**src/rtl/clock_mode_ctrl.sv**
```systemverilog
// Mode/edit controller for a digital clock: steps through run, time-set and alarm-set
// modes and turns key presses, key auto-repeat and an edit timeout into increment actions.
module clock_mode_ctrl (
  input  logic       CLK,
  input  logic       RST,
  input  logic       tick_1hz,
  input  logic       key_mode,
  input  logic       key_inc,
  output logic       EN_work,
  output logic       EN_set,
  output logic [1:0] set_sel,
  output logic       hour_inc,
  output logic       min_inc,
  output logic [3:0] al_hr_tens,
  output logic [3:0] al_hr_ones,
  output logic [3:0] al_min_tens,
  output logic [3:0] al_min_ones
);

  typedef enum logic [2:0] {RUN, SET_HR, SET_MIN, AL_HR, AL_MIN} state_t;

  localparam logic [4:0] TIMEOUT_LAST = 5'd29;  // 30th idle tick forces RUN
  localparam logic [1:0] REPEAT_DELAY = 2'd2;   // ticks held before auto-repeat starts

  state_t     r_state;
  state_t     w_next;
  logic       r_mode_d;
  logic       r_inc_d;
  logic       r_rep_act;
  logic [1:0] r_rep_cnt;
  logic [4:0] r_to_cnt;
  logic [7:0] r_al_hr;
  logic [7:0] r_al_min;
  logic       r_en_work;
  logic       r_en_set;
  logic [1:0] r_set_sel;
  logic       r_hour_inc;
  logic       r_min_inc;

  logic w_mode_rise;
  logic w_inc_rise;
  logic w_in_set;
  logic w_timeout;
  logic w_rep_fire;
  logic w_act;

  function automatic logic [7:0] bcd_hr_inc(input logic [7:0] v);
    if (v == 8'h23)             return 8'h00;
    else if (v[3:0] == 4'd9)    return {v[7:4] + 4'd1, 4'd0};
    else                        return {v[7:4], v[3:0] + 4'd1};
  endfunction

  function automatic logic [7:0] bcd_min_inc(input logic [7:0] v);
    if (v == 8'h59)             return 8'h00;
    else if (v[3:0] == 4'd9)    return {v[7:4] + 4'd1, 4'd0};
    else                        return {v[7:4], v[3:0] + 4'd1};
  endfunction

  assign w_mode_rise = key_mode & ~r_mode_d;
  assign w_inc_rise  = key_inc & ~r_inc_d;
  assign w_in_set    = (r_state != RUN);
  assign w_timeout   = w_in_set & tick_1hz & (r_to_cnt == TIMEOUT_LAST) & ~w_mode_rise & ~w_inc_rise;
  assign w_rep_fire  = r_rep_act & key_inc & tick_1hz & (r_rep_cnt == REPEAT_DELAY);
  assign w_act       = (w_inc_rise & w_in_set) | w_rep_fire;

  always_comb begin
    w_next = RUN;
    case (r_state)
      RUN:     w_next = SET_HR;
      SET_HR:  w_next = SET_MIN;
      SET_MIN: w_next = AL_HR;
      AL_HR:   w_next = AL_MIN;
      default: w_next = RUN;
    endcase
  end

  // NOTE: all state uses non-blocking assignments so every register samples pre-edge values.
  always_ff @(posedge CLK or posedge RST) begin
    if (RST) begin
      r_state    <= RUN;
      r_mode_d   <= 1'b1;  // a key held through reset must not look like a fresh press
      r_inc_d    <= 1'b1;
      r_rep_act  <= 1'b0;
      r_rep_cnt  <= '0;
      r_to_cnt   <= '0;
      r_al_hr    <= 8'h07;
      r_al_min   <= 8'h00;
      r_en_work  <= 1'b0;
      r_en_set   <= 1'b1;
      r_set_sel  <= 2'b00;
      r_hour_inc <= 1'b0;
      r_min_inc  <= 1'b0;
    end else begin
      r_mode_d   <= key_mode;
      r_inc_d    <= key_inc;
      r_hour_inc <= 1'b0;
      r_min_inc  <= 1'b0;
      r_en_work  <= (r_state == SET_HR) || (r_state == SET_MIN);
      r_en_set   <= !((r_state == SET_HR) || (r_state == SET_MIN));
      case (r_state)
        RUN:     r_set_sel <= 2'b00;
        SET_HR:  r_set_sel <= 2'b01;
        SET_MIN: r_set_sel <= 2'b10;
        default: r_set_sel <= 2'b11;
      endcase

      if (w_mode_rise) begin
        r_state   <= w_next;
        r_to_cnt  <= '0;
        r_rep_act <= 1'b0;
        r_rep_cnt <= '0;
      end else if (w_timeout) begin
        r_state   <= RUN;
        r_to_cnt  <= '0;
        r_rep_act <= 1'b0;
        r_rep_cnt <= '0;
      end else begin
        if (w_inc_rise)                r_to_cnt <= '0;
        else if (w_in_set && tick_1hz) r_to_cnt <= r_to_cnt + 5'd1;

        if (w_inc_rise && w_in_set) begin
          r_rep_act <= 1'b1;
          r_rep_cnt <= '0;
        end else if (!key_inc) begin
          r_rep_act <= 1'b0;
          r_rep_cnt <= '0;
        end else if (r_rep_act && tick_1hz && (r_rep_cnt != REPEAT_DELAY)) begin
          r_rep_cnt <= r_rep_cnt + 2'd1;
        end

        if (w_act) begin
          case (r_state)
            SET_HR:  r_hour_inc <= 1'b1;
            SET_MIN: r_min_inc  <= 1'b1;
            AL_HR:   r_al_hr    <= bcd_hr_inc(r_al_hr);
            AL_MIN:  r_al_min   <= bcd_min_inc(r_al_min);
            default: ;
          endcase
        end
      end
    end
  end

  assign EN_work     = r_en_work;
  assign EN_set      = r_en_set;
  assign set_sel     = r_set_sel;
  assign hour_inc    = r_hour_inc;
  assign min_inc     = r_min_inc;
  assign al_hr_tens  = r_al_hr[7:4];
  assign al_hr_ones  = r_al_hr[3:0];
  assign al_min_tens = r_al_min[7:4];
  assign al_min_ones = r_al_min[3:0];

endmodule

```
**config.mk**
```make
export PLATFORM = ihp-sg13g2
export DESIGN_NAME = clock_mode_ctrl
export DESIGN_NICKNAME = d
export VERILOG_FILES = /design/src/rtl/clock_mode_ctrl.sv
export SDC_FILE = /design/constraint.sdc
export NUM_CORES = 1
export LEC_CHECK = 0
export BUFFER_PORTS_ARGS = -buffer_cell sg13g2_buf_2
export CORE_UTILIZATION = 55
export DETAILED_ROUTE_END_ITERATION = 8
export PLACE_DENSITY = 0.87
export SLEW_MARGIN = 20
export SYNTH_ARGS = -nofsm -noshare
export SYNTH_HDL_FRONTEND = slang
export SYNTH_SLANG_ARGS = --single-unit
```
**constraint.sdc**
```tcl
create_clock -name CLK -period 3.91 [get_ports CLK]
set_clock_uncertainty 0.15 [all_clocks]
set_input_delay 0.1955 -clock CLK [delete_from_list [all_inputs] [get_ports CLK]]
set_output_delay 0.1955 -clock CLK [all_outputs]
set_load 0.02 [all_outputs]
```
# Yosys cells after proc, flatten, opt, wreduce, memory -nomap -nowiden
# Cells that the tools add are included.
[word_totals]
regBits = 35
input_bits = 5
out_inout_bits = 22
word_cells = 95
[classes]
add_sub_neg = 6
eq_ne = 13
n_mux = 29
n_bitwise = 16
n_reduce_logical = 16
[op_table]
columns = ["op", "count"]
rows = [
  ["$mux W8", 4],
  ["$mux W5", 4],
  ["$add A4 B1 Y4 const B", 4],
  ["$mux W1", 12],
  ["$pmux W3 S4", 1],
  ["$and A1 B1 Y1", 10],
  ["$mux W2", 5],
  ["$reduce_and A5 Y1", 2],
  ["$eq A4 B4 Y1 const B", 2],
  ["$eq A8 B6 Y1 const B", 1],
  ["$eq A8 B7 Y1 const B", 1],
  ["$reduce_and A4 Y1", 2],
  ["$eq A3 B2 Y1 const B", 2],
  ["$mux W3", 2],
  ["$pmux W2 S3", 1],
  ["$reduce_bool A2 Y1", 3],
  ["$add A5 B1 Y5 const B", 1],
  ["$eq A5 B5 Y1 const B", 1],
  ["$ne A5 B1 Y1 const B", 1],
  ["$not A1 Y1", 5],
  ["$logic_and A1 B1 Y1", 4],
  ["$ne A4 B1 Y1 const B", 1],
  ["$reduce_bool A4 Y1", 1],
  ["$eq A3 B1 Y1 const B", 1],
  ["other kinds (9)", 9],
]

# Logic depth before layout (Yosys ltp)
[depth]
ltp_word = 7
ltp_mapped = 7
depth_no_buf = 6

# Worst setup path after synthesis
# OpenSTA, ideal clock, no wires.
[synth_timing]
kind = "register to register"
startpoint = "register r_state[0]"
endpoint = "register r_al_min[7]"
setup_time_ns = 0.126
arrival_time_ns = 1.144
required_ns = 3.634
path_slack_ns = 2.489
stages_incl_launch_ff = 8
n_path_buf = 1
period_less_slack_ns = 1.421
path_cell_list = "dfrbpq_1 > nor3_2 > nor3_1 > a221oi_1 > buf_2 > nand4_1 > nor2_1 > xnor2_1"
[synth_via]
elab_chain_len = 7
word_cells_on_any_way = 10
cone_classes = "eq/ne: 1; bitwise: 7; reduce/logical: 2"
[synth_rtl]
columns = ["element", "line", "source"]
rows = [
  ["from (decl)", "25", "state_t r_state;"],
  ["from (signal assigned)", "108", "r_state <= w_next;"],
  ["$reduce_bool A3 Y1", "61", "assign w_in_set = (r_state != RUN);"],
  ["$and A1 B1 Y1 (4 in series)", "62", "assign w_timeout = w_in_set & tick_1hz & (r_to_cnt == TIMEOUT_LAST) & ~w_mode_rise & ~w_inc_rise;"],
  ["$not A1 Y1 (no line)", "-", ""],
  ["$reduce_and A5 Y1 (no line) *", "-", ""],
  ["to (signal assigned)", "136", "AL_MIN: r_al_min <= bcd_min_inc(r_al_min);"],
  ["to (decl)", "33", "logic [7:0] r_al_min;"],
]
# Mark *: on every way between the ends. The rest lies on a longest branch, timed or not.
# A chain may end at the register's enable or synchronous reset.

# Worst setup path after layout
[layout_timing]
startpoint = "input key_inc"
endpoint = "register r_al_min[7]"
[layout_via]
elab_chain_len = 5
word_cells_on_any_way = 10
cone_classes = "bitwise: 9; reduce/logical: 1"
[layout_rtl]
columns = ["element", "line", "source"]
rows = [
  ["from (decl)", "8", "input logic key_inc,"],
  ["$and A1 B1 Y1 (on tied branches)", "63, 60", ""],
  ["$and A1 B1 Y1 / $not A1 Y1 (equally long branches)", "63, 62", ""],
  ["$and A1 B1 Y1 (on tied branches)", "63, 62", ""],
  ["$or A1 B1 Y1 / $not A1 Y1 (equally long branches)", "-", ""],
  ["$reduce_and A5 Y1 (no line) *", "-", ""],
]
# Marked as above.

==> flow_summary.ini <==
[cts]
clockBufferDepth = 2
clk_pin_slew_ns = 0.04
clock_sink_count = 35
cts_inserted_buffers = 9
clockRootBuffer = buf_4
clock_latency_ns = 0.22
cts_tree = built
h-tree-depth = 3

[logic_synthesis]
synth_area_leaders = dfrbpq_1 (57%), nand2_1 (4.3%), nor2_1 (4.1%), inv_1 (3.4%), xnor2_1 (3.4%)
synth_compound_area_share_pct = 7.78
syn_avg_cell_area_sq_um = 17.3
yosys_warnings = 1
yosysTopAreaCellShare_pct = 57.0
synth_simple_gate_area_share_pct = 23.4
synth_nets = 179
yosys.cell_types.count = 27
ys_seq_elements = 35
syn_area_sq_um = 3010
synth.yosys.seq_area_share_pct = 57.0
postSynthCellCount = 174
synth_top_area_cell = dfrbpq_1
synth_mux_area_share_pct = 3.02
synth_comb_area_leader = simple AND/OR/NAND/NOR gates
synthXorXnorAreaFrac_pct = 4.83

[setup_path]
critPathTopFamily = buffers and inverters
start_kind = input pin
worstPathMaxFanout = 6
cp_slowest_cell = a221oi_1
crit_type = input pin to flip-flop
worst-path-buf-inv = 3
crit_chain = dlygate4sd3_1 > buf_2 > and2_1 > nand2b_1 > a221oi_1 > buf_1 > nand4_1 > nor2_1 > xnor2_1
end_kind = flip-flop
max_stage_delay_ns = 0.38
worstPathRequired_ns = 3.85
arrival_ns = 1.94

[pwr]
finalPower_uw = 994
vdd_drop_max_uv = 1960
p_per_area_nw_per_um2 = 288
p_leak_nw = 131

[die]
coreArea_sq_um = 5270
io-pin-count = 27
n_tap_cell = 0
fp.dieArea_sq_um = 11900
start_util_pct = 57.0
num_rows = 19
die_h_um = 109
die_x_um = 109

[timing]
fmax_mhz = 501
hold_viol = 0
drv_fanout = 0
fin_crit_sh_pct = 51.0
fin_setup_tns_ns = 0
tightest_slew_ns = 0.423
final_max_slew_viol_count = 0
setup_viol = 0
min_period_ns = 2.00
rsz0062_at_grt = false
slew-limit-headroom_pct = 83.1

[route]
wl_per_cell_um = 21.7
routed_wl_mm = 4.76
drt_iter0_markers = 100
firstDrtPassIters = 4
drc = 0
via_per_inst = 6.16
ant_nets = 0
vias = 1349

[cells_and_area]
final_layout_size_suffix_gt1_share_pct = 16.4
diodes = 0
final_util_pct = 65.5
fillers = 265
syn2layout_area_growth_pct = 14.8
final_nets = 221
stdcell_area_sq_um = 3450

[outcome]
status = finished clean

[global_route]
overflow = 0
track_usage_pct = 5.80
antenna_found_initial = 0
grt_pass1_wl_mm = 7.91
grt_max_degree = 9
grt_pass1_vias = 1408

[place]
dp_hpwl_mm = 3.65
place_area_sq_um = 3260
portBuffers = 26
gp_congestion = 0.491

[worst_hold_path]
min_path_type = input pin to flip-flop

[run]
drv_cap = 0
-- Yosys cell counts (all sizes together) --
library cell and n:
nor3 11, a221oi 2, nor2b 3, xor2 3
and3 1, buf 2, mux2 5, or4 1
nand3 10, dfrbpq 35, a22oi 4, nor2 17
o21ai 11, inv 19, and4 1, xnor2 7
and2 4, nand2 18, a21o 2, or3 1
nor4 1, nand2b 3, a21oi 4, nand4 8
or2 1
-- worst register-to-register path: cells and delay by family (launching register included) --
| kind | cells | stage delay [ns] |
|---|---|---|
| buf+inv | 1 | 0.22 |
| xor+xnor | 1 | 0.11 |
| compound gates | 1 | 0.39 |
| simple gates | 4 | 0.65 |
| flops | 1 | 0.23 |
-- final timing paths --
path / cells after the start / end / start / slack (ns)
setup / recovery: 9 / r_al_min[7]$_DFFE_PP0P_ / key_inc / 1.91
hold / removal: 4 / r_rep_cnt[1]$_DFFE_PP0P_ / tick_1hz / 0.11
setup reg to reg: 7 / r_al_min[7]$_DFFE_PP0P_ / r_state[1]$_DFFE_PP0P_ / 2.04
hold reg to reg: 1 / r_al_min[4]$_DFFE_PP0P_ / r_al_min[4]$_DFFE_PP0P_ / 0.15
max in group asynchronous: 4 / r_al_hr[1]$_DFFE_PP1P_ / RST / 2.89
min in group asynchronous: 2 / r_state[0]$_DFFE_PP0P_ / RST / 0.18
-- repair_timing --
item / 4_1_cts / 5_1_grt
endpoints found under the setup margin: 0 / 0
endpoints found under the hold margin: 2 / 0
hold buffers: 2 / 0
setup buffers: 0 / 0
resized for setup: 0 / 0
-- cells in the final DEF (no fill, tap or decap), types with 3 or more instances in the layout --
master | netlist | routed
nor3_1 | 10 | 10
nor2_1 | 17 | 17
nand4_1 | 8 | 8
and2_1 | 4 | 4
buf_4 | 0 | 9
xor2_1 | 3 | 3
nand3_1 | 10 | 10
nor2b_1 | 3 | 3
o21ai_1 | 11 | 11
mux2_1 | 5 | 5
buf_1 | 1 | 5
inv_1 | 19 | 24
a22oi_1 | 4 | 4
a21oi_1 | 4 | 4
dfrbpq_1 | 35 | 35
buf_2 | 1 | 26
nand2_1 | 18 | 18
nand2b_1 | 3 | 3
xnor2_1 | 7 | 7
-- cell type report --
| class | instances | area (sq um) | area share [%] |
|---|---|---|---|
| repair buffers | 33 | 305 | 8.82 |
| flip-flops and latches | 35 | 1710 | 49.6 |
| multi-input cells | 118 | 1170 | 34.0 |
| clock inverters | 5 | 27.2 | 0.788 |
| clock buffers | 9 | 131 | 3.78 |
| inverters | 19 | 103 | 2.99 |
-- where the power goes --
part	internal (mW)	switching, mW	total, mW
Sequential	0.582	0.0490	0.631
Clock	0.0880	0.0810	0.169
Combinational	0.0778	0.116	0.194
Total	0.747	0.246	0.994
-- per-layer routing --
| layer | global-route usage [%] | wire length [um] | vias up |
|---|---|---|---|
| Metal4 | 0 | 71 | 0 |
| Metal3 | 8.65 | 2010 | 20 |
| Metal1 | - | - | 710 |
| Metal5 | 0 | 0 | - |
| Metal2 | 15.5 | 2670 | 619 |
-- logic make-up (layout without fill, tap and decap cells) --
| group | Yosys count | count (layout) |
|---|---|---|
| multiplexers | 5 | 5 |
| AND/OR/NAND/NOR | 80 | 80 |
| AO/OA/AOI/OAI | 23 | 23 |
| flip-flops | 35 | 35 |
| buffers and inverters | 21 | 66 |
| XOR/XNOR | 10 | 10 |
-- flip-flops by register name (all words and copies together) (netlist names) --
| name | count |
|---|---|
| r_state | 3 |
| EN_set | 1 |
| hour_inc | 1 |
| r_inc_d | 1 |
| r_rep_act | 1 |
| r_al_hr | 8 |
| min_inc | 1 |
| set_sel | 2 |
| r_rep_cnt | 2 |
| r_mode_d | 1 |
| EN_work | 1 |
| r_to_cnt | 5 |
| r_al_min | 8 |
-- stage by stage --
step	setup slack [ns]	instances	hold slack, ns
CTS	1.93	219	0.100
floorplan	2.49	174	0.0963
global placement	2.15	203	0.145
global route	1.81	219	0.0930
finish	1.91	219	0.106
detailed placement	2.02	203	0.144
(Power assumes the default switching activity.)
